<file path="src/rtl/c7b_biu_rd_arb.sv">
// c7b_biu_rd_arb: N-channel AXI read front end, one AR outstanding, R beats routed to the granted client.
// Define C7B_BIU_RD_RR_EN for round-robin arbitration; otherwise fixed priority (lowest index wins).
module c7b_biu_rd_arb #(
  parameter int NCH       = 3,
  parameter int AW        = 32,
  parameter int DW        = 64,
  parameter int IDW       = 4,
  parameter int ID_BASE   = 0,
  parameter int BURST_LEN = 4
) (
  input  logic              clk,
  input  logic              resetn,
  input  logic [NCH-1:0]    cl_req,
  input  logic [NCH*AW-1:0] cl_addr,
  input  logic [NCH-1:0]    cl_single,
  input  logic [NCH-1:0]    cl_cancel,
  output logic [NCH-1:0]    cl_ack,
  output logic [NCH-1:0]    cl_data_valid,
  output logic [NCH-1:0]    cl_data_last,
  output logic [NCH-1:0]    cl_fault,
  output logic [DW-1:0]     cl_data,
  output logic              arvalid,
  input  logic              arready,
  output logic [IDW-1:0]    arid,
  output logic [AW-1:0]     araddr,
  output logic [7:0]        arlen,
  output logic [2:0]        arsize,
  output logic [1:0]        arburst,
  output logic              arlock,
  output logic [3:0]        arcache,
  output logic [2:0]        arprot,
  input  logic              rvalid,
  output logic              rready,
  input  logic [IDW-1:0]    rid,
  input  logic [DW-1:0]     rdata,
  input  logic [1:0]        rresp,
  input  logic              rlast
);
  localparam int GW = NCH > 1 ? $clog2(NCH) : 1;
  localparam logic [2:0] ASZ = 3'($clog2(DW/8));
  typedef enum logic [1:0] {IDLE, AR, R} state_t;
  state_t state, state_nx;
  logic [GW-1:0] gnt, sel;
  logic [NCH-1:0] onehot, dv;
  logic [4:0] cnt;
  logic any_req, grant, beat, ovr, fin, flt, canc, canc_q;
`ifdef C7B_BIU_RD_RR_EN
  logic [GW-1:0] ptr;
  // Later iterations overwrite earlier ones, so the channel right after ptr wins.
  always_comb begin
    sel = '0;
    any_req = 1'b0;
    for (int k = NCH-1; k >= 0; k--)
      if (cl_req[(int'(ptr)+1+k)%NCH]) begin
        sel = GW'((int'(ptr)+1+k)%NCH);
        any_req = 1'b1;
      end
  end
  always_ff @(posedge clk or negedge resetn)
    if (!resetn) ptr <= GW'(NCH-1);
    else if (arvalid && arready) ptr <= gnt;
`else
  always_comb begin
    sel = '0;
    any_req = 1'b0;
    for (int k = NCH-1; k >= 0; k--)
      if (cl_req[k]) begin
        sel = GW'(k);
        any_req = 1'b1;
      end
  end
`endif
  assign grant   = state == IDLE && any_req;
  assign arvalid = state == AR;
  assign rready  = state == R;
  assign arlock  = 1'b0;
  assign arcache = 4'd0;
  assign arprot  = 3'd0;
  assign onehot  = NCH'(1) << gnt;
  assign cl_ack  = (arvalid && arready) ? onehot : '0;
  assign beat    = rready && rvalid && rid == arid;
  // A beat beyond arlen+1 without rlast is the overrun beat: faulted and forced last.
  assign ovr     = {3'd0, cnt} == arlen + 8'd1;
  assign fin     = rlast || ovr;
  assign flt     = rresp != 2'b00 || ovr || (rlast && {3'd0, cnt} != arlen);
  assign canc    = state != IDLE && (canc_q || cl_cancel[gnt]);
  assign dv      = (beat && !canc) ? onehot : '0;
  always_ff @(posedge clk or negedge resetn)
    if (!resetn) state <= IDLE;
    else state <= state_nx;
  always_comb begin
    state_nx = state;
    case (state)
      IDLE:    state_nx = any_req ? AR : IDLE;
      AR:      state_nx = arready ? R : AR;
      R:       state_nx = (beat && fin) ? IDLE : R;
      default: state_nx = IDLE;
    endcase
  end
  always_ff @(posedge clk or negedge resetn)
    if (!resetn) begin
      gnt           <= '0;
      araddr        <= '0;
      arid          <= '0;
      arlen         <= '0;
      arsize        <= '0;
      arburst       <= '0;
      cnt           <= '0;
      canc_q        <= 1'b0;
      cl_data_valid <= '0;
      cl_data_last  <= '0;
      cl_fault      <= '0;
      cl_data       <= '0;
    end else begin
      cl_data_valid <= dv;
      cl_data_last  <= dv & {NCH{fin}};
      cl_fault      <= dv & {NCH{flt}};
      if (dv != '0) cl_data <= rdata;
      if (grant) begin
        gnt     <= sel;
        araddr  <= cl_addr[sel*AW +: AW];
        arid    <= IDW'(ID_BASE) + IDW'(sel);
        arlen   <= cl_single[sel] ? 8'd0 : 8'(BURST_LEN-1);
        arsize  <= ASZ;
        arburst <= cl_single[sel] ? 2'b01 : 2'b10;
        cnt     <= '0;
        canc_q  <= 1'b0;
      end else begin
        canc_q <= canc;
        if (beat) cnt <= cnt + 5'd1;
      end
    end
endmodule
</file>
<file path="config.mk">
export PLATFORM = asap7
export DESIGN_NAME = c7b_biu_rd_arb
export DESIGN_NICKNAME = d
export VERILOG_FILES = /design/src/rtl/c7b_biu_rd_arb.sv
export SDC_FILE = /design/constraint.sdc
export NUM_CORES = 1
export LEC_CHECK = 0
export ABC_AREA = 1
export BUFFER_PORTS_ARGS = -buffer_cell BUFx2_ASAP7_75t_R
export CORE_UTILIZATION = 45
export CORNER = BC
export CTS_BUF_LIST = BUFx16f_ASAP7_75t_R
export DETAILED_ROUTE_END_ITERATION = 8
export PLACE_DENSITY_LB_ADDON = 0.05
export SLEW_MARGIN = 5
export SYNTH_ARGS = -nofsm -noshare
export SYNTH_HDL_FRONTEND = slang
export SYNTH_SLANG_ARGS = --single-unit
export TNS_END_PERCENT = 10
</file>
<file path="constraint.sdc">
# times in ps, capacitances in fF
create_clock -name clk -period 360 [get_ports clk]
set_clock_uncertainty 5 [all_clocks]
set_input_delay 18 -clock clk [delete_from_list [all_inputs] [get_ports clk]]
set_output_delay 18 -clock clk [all_outputs]
set_load 0.5 [all_outputs]
</file>
Word-level counts from Yosys, hierarchy flattened
Cells that the tools add are included.
- bits of input ports: 180
- flip-flop bits (word level): 126
- word-level logic and storage cells: 64
- eq/ne operators: 5
- shift-type cells: 2
- reduce and logical (&&, ||, !) cells: 18
- add/sub/neg operators: 2
- mux-type cells: 21
- magnitude comparators: 2
- bitwise operators: 2
- operators by type and width (operator ; count):
    $shiftx A96 B8 Y32 ; 1
    $mux W2 ; 7
    $mux W5 ; 2
    $add A8 B1 Y8 const B ; 1
    $eq A5 B8 Y1 ; 1
    $logic_and A1 B1 Y1 ; 8
    $ne A5 B8 Y1 ; 1
    $mux W1 ; 7
    $and A3 B3 Y3 ; 2
    $lt A2 B3 Y1 const B ; 2
    $mux W3 ; 2
    $pmux W2 S3 ; 1
    $reduce_bool A2 Y1 ; 3
    $add A5 B1 Y5 const B ; 1
    $bmux W1 S2 ; 2
    $eq A4 B2 Y1 ; 1
    $logic_or A1 B1 Y1 ; 4
    $reduce_bool A3 Y1 ; 1
    $shl A1 B2 Y3 const A ; 1
    $eq A2 B1 Y1 const B ; 1
    $eq A2 B2 Y1 const B ; 1
    $logic_not A2 Y1 ; 1
    $logic_not A1 Y1 ; 1

Logic depth before layout (Yosys ltp)
Gate-level depths: netlist of the first run.
- word-level depth: 8
- depth in mapped cells: 10

Worst setup path after synthesis of the first run
No wires, ideal clock.
- kind: register -> register
- start point: register gnt[1]
- end point: register cl_data[0]
- setup slack: 157.5 ps
- arrival time: 182.5 ps
- path buffers: 3
- clock period less this slack: 202.5 ps
- cell stages (with the launch flop): 10
- cells stage by stage: DFFASRHQNx1 -> BUFx6f -> XOR2x2 -> NAND2x2 -> NOR2x1 -> NAND2x1 -> BUFx6f -> BUFx12f -> NOR3x1 -> NOR2x2
- word-level cells in the longest chain between the ends: 8
- elaborated cells between the ends (all ways): 11
- ends and longest elaborated chain (what ; RTL line ; RTL):
    from (decl) ; 43 ; logic [GW-1:0] gnt, sel;
    from (signal assigned) ; 120 ; gnt <= sel;
    $bmux W1 S2 ; 86 ; assign canc = state != IDLE && (canc_q || cl_cancel[gnt]);
    $mux W1 (implied by the code) ; 86 ;
    $logic_or A1 B1 Y1 ; 86 ;
    $logic_and A1 B1 Y1 ; 86 ;
    $logic_not A1 Y1 ; 87 ; assign dv = (beat && !canc) ? onehot : '0;
    $logic_and A1 B1 Y1 ; 87 ;
    $mux W3 (*) ; 87 ;
    $reduce_bool A3 Y1 (*) ; 118 ; if (dv != '0) cl_data <= rdata;
    to (signal assigned) ; 118 ;
    to (decl) ; 21 ; output logic [DW-1:0] cl_data,
Every way passes the cells marked *; elsewhere a longest branch is shown, timed or not. The select of a mux whose other input is x is not followed.
A chain may end at the register's enable or synchronous reset.

Final worst setup path of the first run
- start point: register gnt[0]
- end point: register cl_data[55]
Same word-level chain as after synthesis.

==> results of run 1 <==
[path summary, 6_finish.rpt]
kind,start,depth (start not counted),end
setup / recovery,gnt[0],8,cl_data[55]
max in group asynchronous,resetn,3,araddr[9]
hold reg to reg,arburst[0],1,arburst[0]
hold / removal,resetn,2,cl_data[33]
setup reg to reg,gnt[0],8,cl_data[55]
min in group clk,cl_cancel[1],5,canc_q
[kinds of logic after synthesis]
logic type      after synthesis
other cells                   2
simple gates                244
compound gates              204
buf+inv                     206
xor+xnor                      3
flops                       118
[synthesized netlist by cell type (all sizes together)]
| cell type | count |
|---|---|
| AND2 | 5 |
| AND3 | 8 |
| AO21 | 52 |
| AOI21 | 89 |
| AOI211 | 1 |
| AOI22 | 19 |
| BUF | 68 |
| DFFASRHQN | 118 |
| INV | 138 |
| NAND2 | 60 |
| NAND3 | 3 |
| NOR2 | 103 |
| NOR3 | 64 |
| OA21 | 5 |
| OA31 | 1 |
| OAI21 | 24 |
| OAI22 | 13 |
| OR2 | 1 |
| TIEHI | 1 |
| TIELO | 1 |
| XOR2 | 3 |
[worst max-delay path, stage by stage (launching register included)]
cell and delay, ps:
DFFASRHQNx1 73, XOR2x2 39, NAND2x2 10, INVx2 7, NAND2x2 14, NOR2x2 43
BUFx3 41, AOI21x1 18, NOR2x2 11
[layout by cell type (no fill, tap or decap)]
master | synthesis | layout
AOI22x1 | 19 | 19
OA21x2 | 5 | 5
INVx3 | 1 | 3
DFFASRHQNx1 | 118 | 118
INVx2 | 4 | 8
BUFx2 | 47 | 535
AND2x2 | 5 | 5
NAND2x1 | 57 | 56
AO21x1 | 52 | 52
OAI21x1 | 24 | 24
NAND2x2 | 3 | 4
XOR2x2 | 3 | 3
NOR3x1 | 64 | 64
BUFx6f | 11 | 4
NOR2x1 | 53 | 52
OR2x2 | 1 | 1
NOR2x2 | 50 | 51
BUFx16f | 0 | 17
TIELOx1 | 1 | 17
AOI211x1 | 1 | 1
TIEHIx1 | 1 | 118
INVx5 | 0 | 4
AOI21x1 | 89 | 89
INVx4 | 0 | 5
OA31x2 | 1 | 1
NAND3x1 | 3 | 3
OAI22x1 | 13 | 13
CKINVDCx5p33 | 0 | 1
INVx1 | 133 | 132
BUFx3 | 0 | 14
AND3x1 | 8 | 8
[final cells by class]
class                           instances  share of cell area
Clock buffer                           17             0.03386
Clock inverter                         15            0.009233
Inverter                              138             0.03811
Multi-Input combinational cell        451              0.3304
Sequential cell                       118              0.2777
Tap cell                              114             0.02064
Tie cell                              135             0.03666
Timing Repair Buffer                  553              0.2534
[metrics by stage]
stage	setup slack, ps	hold slack, ps	instance area (µm²)	std cells
6_report	81.95	-5.921	161.1	1541
5_1_grt	71.31	2.123	161.1	1541
4_1_cts	83.39	0.3461	161.1	1541
3_5_place_dp	86.27	27.91	136.7	1270
3_3_place_gp	90.15	27.63	136.7	1270
2_1_floorplan	157.5	-3.904	116.9	910
[state kept, by name, summed over array words and instances, names as in the netlist, 2 cells and up]
signal and flops:
araddr 32, cl_data 64, cl_data_valid 3, cnt 5, state 2, gnt 2, cl_fault 3, cl_data_last 3
[layer usage]
layer  up-vias  track usage  wire (µm)
M3         573       0.2033       1260
M4         174      0.05205        303
M6           0            0          0
M7           -            0          0
M2        4845       0.2249        968
M1        3586            -          -
M5           2      0.04133        149
[power groups by stage]
stage / logic (mW) / clock network [mW] / registers [mW]
2_1_floorplan: 0.800 / 0 / 0.785
3_3_place_gp: 1.10 / 0 / 0.808
3_5_place_dp: 1.11 / 0 / 0.806
4_1_cts: 1.25 / 0.733 / 0.802
5_1_grt: 1.32 / 0.750 / 0.811
6_report: 1.25 / 0.729 / 0.802
==> metrics.csv, run 1 <==
stage;metric;value;unit
run_status;status;finished, violations left;
run_status;violations;negative hold slack;
clock_tree;cts_buffer_depth;2;
clock_tree;clkTransAtPathRegs;10;ps
yosys;synth.avg_cell_area;0.1430;µm²
sta;fmax;3597;MHz
detailed_routing;vias;9180;
clock_tree;cts-hold-fix-buffers;239;
floorplanning;num_rows;57;
sta;setup_viol;0;
global_route;grt_use_total;0.1057;
pwr;finalPower;2.777;mW
run;maxCapViolations;0;
hold_path;hold_class;in2async;
pwr;p_per_area;17240;nW/µm²
global_route;grt_max_degree;65;
pwr;p_switching;1.024;mW
yosys;synth-seq-cells;118;
yosys;yosysWarnings;1;
final_layout;multi_input_comb_area;53.22;µm²
pwr;ir_drop;7.466;mV
worst_setup_path;crit_required;393;ps
clock_tree;worst_skew_pair.late_latency;47;ps
floorplanning;fp.dieW;17.71;µm
final_layout;nNetsFinal;1594;
clock_tree;htree_levels;4;
clock_tree;cts_tree;done;
placed_design;dpl.hpwl;1949;µm
worst_setup_path;cp-end-kind;flop;
clock_tree;cts_made_buffers;17;
pwr;leakagePower;78.82;nW
detailed_routing;viasPerCell;5.957;
global_route;first_global_vias;9096;
yosys;synth_area;111.1;µm²
pwr;p_clk_frac;0.262;
detailed_routing;drtIter0Drc;112;
final_layout;nFillCells;1314;
final_layout;final_core_util;0.6683;
final_layout;drive_above_1_share;0.4632;
worst_setup_path;path_class;reg2reg;
yosys;synth_compound_area_frac;0.2097;
pwr;power.internal;1.753;mW
detailed_routing;drt-total-wl;2682;µm
worst_setup_path;reg2reg_slack;82;ps
worst_setup_path;crit_fanout;24;
floorplanning;core_area;241.0;µm²
sta;worstMarginPinSlew;174.1;ps
yosys;synth_xor_xnor_area_share;0.004330;
sta;holdWs;-5.921;ps
floorplanning;ios;315;
yosys;yosysTopAreaCellShare;0.4026;
detailed_routing;ant_nets;0;
floorplanning;die-area;313.8;µm²
sta;fin_setup_tns;0;ps
pwr;p_sw_frac;0.3688;
detailed_routing;wl_per_cell;1.740;µm
detailed_routing;drcViolationCount;0;
sta;drv_slew;0;
sta;rsz0062_at_grt;no;
detailed_routing;firstDrtPassIters;4;
clock_tree;cts_sinks;118;
global_route;gr-total-overflow;0;
sta;period_needed;278.0;ps
pwr;p_seq_frac;0.289;
placed_design;place.gp.congestion;0.5563;
worst_setup_path;crit_arrival;312;ps
sta;relSlewSlack;0.4559;
yosys;ys_seq_area_frac;0.4026;
yosys;syn_inst;777;
floorplanning;die_h;17.71;µm
yosys;ys_top_cells_by_area;DFFASRHQNx1, AOI21x1, NOR3x1, NOR2x2, INVx1;
global_route;grt_pass1_wl;4389;µm
clock_tree;cts_resized;0;
placed_design;place.port_buffers;297;
yosys;synth-simple-area-share;0.2639;
floorplanning;start_util;0.4610;
pwr;p_comb_frac;0.449;
yosys;synth_comb_area_leader;simple AND/OR/NAND/NOR gates;
clock_tree;cts-root-buf;BUFx16f;
yosys;synthAdderAreaFrac;0;
yosys;yosysTopAreaCell;DFFASRHQNx1;
clock_tree;cts_setup_buffers;0;
final_layout;area_delta_synth_final;44.95;%
sta;min_period_over_period;0.7724;
sta;hold_violations;4;
final_layout;n_antenna_cell;0;
final_layout;seq_area;44.73;µm²
yosys;ys_types;28;
worst_setup_path;start_kind;flop;
(Power assumes the default switching activity.)
==> run 2: changes to the inputs <==
- clock period: 360 -> 250 ps (I/O delays scaled with it)
==> metrics.csv, run 2 (same netlist as run 1, synthesis figures left out) <==
stage;metric;value;unit
worst_setup_path;path_class;reg2reg;
worst_setup_path;crit_path_frequent_cell;AND2x2;
detailed_routing;wl_per_cell;1.649;µm
run;maxCapViolations;0;
detailed_routing;drcViolationCount;0;
worst_setup_path;path_buf_inv;3;
final_layout;n_antenna_cell;0;
worst_setup_path;crit_arrival;268;ps
sta;period_needed;243.4;ps
clock_tree;clkTransAtPathRegs;10;ps
placed_design;placed_cell_area;138.2;µm²
worst_setup_path;path_cells;AND2x2, AND2x2, INVx2, BUFx10, AO21x1, OAI22x1, BUFx2;
final_layout;nNetsFinal;1702;
clock_tree;cts_buffer_depth;2;
clock_tree;cts_sinks;118;
worst_setup_path;crit_path_top_delay_cell;DFFASRHQNx1;
pwr;leakagePower;86.24;nW
detailed_routing;vias;9612;
clock_tree;cts_tree;done;
floorplanning;fp.dieW;17.71;µm
floorplanning;start_util;0.4610;
global_route;gr-total-overflow;0;
sta;hold_violations;0;
sta;drv_slew;0;
placed_design;place.port_buffers;297;
detailed_routing;drt-total-wl;2718;µm
worst_setup_path;crit_required;275;ps
detailed_routing;ant_nets;0;
hold_path;hold_class;in2reg;
run_status;status;finished, final reports clean;
detailed_routing;dr_wl_m4;285;µm
worst_setup_path;crit_fanout;34;
global_route;first_global_vias;9119;
clock_tree;cts_made_buffers;17;
sta;rsz0062_at_grt;no;
floorplanning;ios;315;
detailed_routing;drtIter0Drc;92;
floorplanning;num_rows;57;
detailed_routing;viasPerCell;5.833;
final_layout;design_area;169.3;µm²
clock_tree;worst_skew_pair.late_latency;46;ps
worst_setup_path;start_kind;flop;
sta;min_period_over_period;0.9736;
final_layout;largestRegisters;cl_data: 64 flops, araddr: 32 flops, cnt: 5 flops;
sta;worstMarginPinSlew;94.93;ps
floorplanning;core_area;241.0;µm²
final_layout;largest_reg_flops;64;
final_layout;largest_register;cl_data;
final_layout;area_delta_synth_final;52.36;%
final_layout;drive_above_1_share;0.4993;
detailed_routing;firstDrtPassIters;3;
sta;relSlewSlack;0.7033;
pwr;p_per_area;24140;nW/µm²
final_layout;final_common_cell;BUFx2;
floorplanning;die-area;313.8;µm²
global_route;grt_pass1_wl;4368;µm
worst_setup_path;cp-end-kind;flop;
placed_design;dpl.hpwl;1965;µm
detailed_routing;drt-m2-wl;1003;µm
sta;fin_setup_tns;0;ps
final_layout;nFillCells;1355;
clock_tree;cts_setup_buffers;0;
final_layout;layout_common_cells;BUFx2, INVx1, DFFASRHQNx1, TIEHIx1, AOI21x1;
placed_design;place.gp.congestion;0.5519;
global_route;grt_max_degree;52;
pwr;ir_drop;11.23;mV
floorplanning;die_h;17.71;µm
clock_tree;htree_levels;4;
sta;setup_viol;0;
worst_setup_path;max_stage_delay;52;ps
detailed_routing;dr_wl_m3;1288;µm
sta;fmax;4108;MHz
clock_tree;cts-root-buf;BUFx16f;
worst_setup_path;cp_top_family;simple AND/OR/NAND/NOR gates;
global_route;grt_use_total;0.1046;
## run 2: where the power goes
| group | internal (mW) | switching (mW) |
|---|---|---|
| clock | 0.647 | 0.370 |
| sequential | 0.996 | 0.147 |
| combinational | 0.966 | 0.961 |
## run 2: path summary, 6_finish.rpt
| kind | cells past startpoint | from | slack [ps] | endpoint |
|---|---|---|---|---|
| setup / recovery | 7 | state[0] | 7 | araddr[18] |
| hold / removal | 5 | cl_addr[53] | 0.5 | araddr[21] |
| setup reg to reg | 7 | state[0] | 7 | araddr[18] |
| hold reg to reg | 1 | arburst[0] | 34 | arburst[0] |
| max in group asynchronous | 5 | resetn | 164 | cl_data[17] |
| min in group asynchronous | 4 | resetn | 7 | cl_data[57] |
## run 2: area by class of cell
| cell class | count | area, µm² | area share |
|---|---|---|---|
| well taps | 114 | 3.324 | 0.01964 |
| multi-input cells | 451 | 53.22 | 0.3144 |
| inverters | 138 | 6.138 | 0.03626 |
| flip-flops and latches | 118 | 44.73 | 0.2642 |
| clock inverters | 14 | 1.064 | 0.006287 |
| tie cells | 135 | 5.905 | 0.03488 |
| repair buffers | 661 | 49.46 | 0.2921 |
| clock buffers | 17 | 5.453 | 0.03221 |
## run 2: worst register-to-register path, stage delays in order, from the launching register on
cell and delay (ps):
DFFASRHQNx1 52, AND2x2 29, AND2x2 34, INVx2 19, BUFx10 26, AO21x1 36, OAI22x1 9, BUFx2 17
## run 2: metrics by stage
stage	hold WS (ps)	power [mW]	std cells	setup WS, ps	util
final	0.5123	4.086	1648	6.600	0.7024
after global routing	0.04141	4.231	1648	1.544	0.7024
after CTS	-22.44	4.058	1576	4.935	0.6803
after detailed placement	22.36	2.776	1281	27.82	0.5734
after global placement	22.15	2.766	1281	29.03	0.5734
after floorplan	-9.404	2.281	910	47.49	-
## run 2: repair_timing
item,in CTS,in global routing
resized for setup,0,2
setup endpoints to repair,0,10
hold buffers,264,72
endpoints found under the hold margin,158,92
## run 2: layer usage
layer,share of wire,global-route usage,vias up
M4,0.10,0.05057,163
M6,0,0,0
M3,0.47,0.1987,550
M5,0.052,0.03878,0
M7,0,0,-
M2,0.37,0.2284,5098
M1,-,-,3801
==> run 3: changes to the inputs <==
- SETUP_SLACK_MARGIN: not set -> 40.0
==> metrics.csv, run 3 (same netlist as run 1, synthesis figures left out) <==
stage;metric;value;unit
final_layout;largest_reg_flops;64;
detailed_routing;vias;9959;
clock_tree;cts_buffer_depth;2;
hold_path;holdPathStages;5;
floorplanning;core_area;241.0;µm²
sta;hold_violations;0;
worst_setup_path;cp_top_family;simple AND/OR/NAND/NOR gates;
clock_tree;cts_sinks;118;
placed_design;dpl.hpwl;1965;µm
floorplanning;fp.dieW;17.71;µm
detailed_routing;viasPerCell;5.932;
hold_path;hold_class;in2reg;
detailed_routing;wl_per_cell;1.776;µm
detailed_routing;drt-total-wl;2982;µm
final_layout;layout_common_cells;BUFx2, INVx1, DFFASRHQNx1, TIEHIx1, AOI21x1;
sta;setup_ws;5.691;ps
placed_design;placed_cell_area;138.2;µm²
worst_setup_path;crit_arrival;268;ps
clock_tree;cts_made_buffers;17;
global_route;grt_use_total;0.1097;
placed_design;place_ws;27.82;ps
final_layout;nNetsFinal;1733;
placed_design;place_inst;1281;
worst_setup_path;path_cells;BUFx6f, NOR2x2, BUFx8, NOR3x1, NOR2x2;
detailed_routing;drtIter0Drc;132;
sta;holdWs;1.297;ps
floorplanning;die-area;313.8;µm²
worst_setup_path;crit_required;274;ps
worst_setup_path;path_buf_inv;2;
final_layout;drive_above_1_share;0.5259;
sta;setup_viol;0;
floorplanning;ios;315;
worst_setup_path;crit_fanout;41;
final_layout;largestRegisters;cl_data: 64 flops, araddr: 32 flops, cnt: 5 flops;
worst_setup_path;max_stage_delay;55;ps
sta;fin_setup_tns;0;ps
pwr;ir_drop;11.44;mV
pwr;finalPower;3.977;mW
worst_setup_path;cp-end-kind;flop;
sta;min_period_over_period;0.9772;
placed_design;place.port_buffers;297;
run_status;status;finished, final reports clean;
detailed_routing;firstDrtPassIters;4;
worst_setup_path;path_class;reg2reg;
clock_tree;clkTransAtPathRegs;10;ps
global_route;grt_max_degree;42;
floorplanning;start_util;0.4610;
sta;rsz0062_at_grt;yes;
pwr;leakagePower;93.23;nW
worst_setup_path;worstRegToRegCells;5;
final_layout;final_common_cell;BUFx2;
run;maxCapViolations;0;
sta;drv_slew;0;
clock_tree;cts_tree;done;
worst_setup_path;start_kind;flop;
sta;fmax;4093;MHz
global_route;first_global_vias;9360;
floorplanning;num_rows;57;
sta;worstMarginPinSlew;176.6;ps
final_layout;design_area;176.8;µm²
final_layout;largest_register;cl_data;
detailed_routing;ant_nets;0;
clock_tree;worst_skew_pair.late_latency;46;ps
global_route;grt_pass1_wl;4549;µm
final_layout;fin_cells;1679;
final_layout;n_antenna_cell;0;
sta;relSlewSlack;0.4481;
pwr;p_per_area;22500;nW/µm²
final_layout;area_delta_synth_final;59.10;%
worst_setup_path;crit_cells;5;
clock_tree;cts-root-buf;BUFx16f;
global_route;gr-total-overflow;0;
clock_tree;htree_levels;4;
worst_setup_path;crit_path_top_delay_cell;DFFASRHQNx1;
detailed_routing;drcViolationCount;0;
placed_design;place.gp.congestion;0.5519;
sta;period_needed;244.3;ps
final_layout;final_core_util;0.7335;
floorplanning;die_h;17.71;µm
worst_setup_path;crit_path_frequent_cell;NOR2x2;
[run 3: changes by cell type in the layout (fill, tap and decap cells not counted), sizes merged]
cell / delta
BUF: +31
[run 3: routing by layer]
layer / vias up / wire (µm) / global-route usage
M7: - / 0 / 0
M6: 0 / 0 / 0
M5: 0 / 164 / 0.03815
M4: 173 / 331 / 0.04823
M3: 659 / 1471 / 0.2135
M2: 5288 / 1015 / 0.2403
M1: 3839 / - / -
[run 3: final timing paths]
path | end | from | slack, ps
worst max-delay path | cl_data[12] | gnt[0] | 6
worst min-delay path | cl_data[36] | rdata[36] | 1
worst max register to register | cl_data[12] | gnt[0] | 6
worst min register to register | arburst[0] | arburst[0] | 34
max in group asynchronous | cl_data[54] | resetn | 166
min in group asynchronous | cl_data[46] | resetn | 17
[run 3: worst register-to-register path, stage by stage (launching register included)]
cell and delay, ps:
DFFASRHQNx1 55, BUFx6f 24, NOR2x2 11, BUFx8 29, NOR3x1 93, NOR2x2 11
[run 3: timing repair]
item,CTS,global route
pin swaps,4,2
setup buffers,7,1
endpoints found under the hold margin,157,34
endpoints found under the setup margin,96,81
gates cloned,4,0
hold buffers,266,89
gates resized for setup,56,1
[run 3: report_power, final]
group | total [mW] | switching, mW | internal [mW] | leakage, nW
combinational | 1.82 | 0.958 | 0.861 | 74.1
sequential | 1.14 | 0.144 | 0.996 | 12.9
clock | 1.02 | 0.371 | 0.647 | 6.28
total | 3.98 | 1.47 | 2.50 | 93.2
[run 3: area by class of cell]
class	count	area [µm²]
Clock buffer	17	5.453
Multi-Input combinational cell	451	56.67
Clock inverter	14	1.064
Fill cell	1229	64.22
Timing Repair Buffer	692	53.46
Inverter	138	6.167
Sequential cell	118	44.73
Tap cell	114	3.324
Tie cell	135	5.905
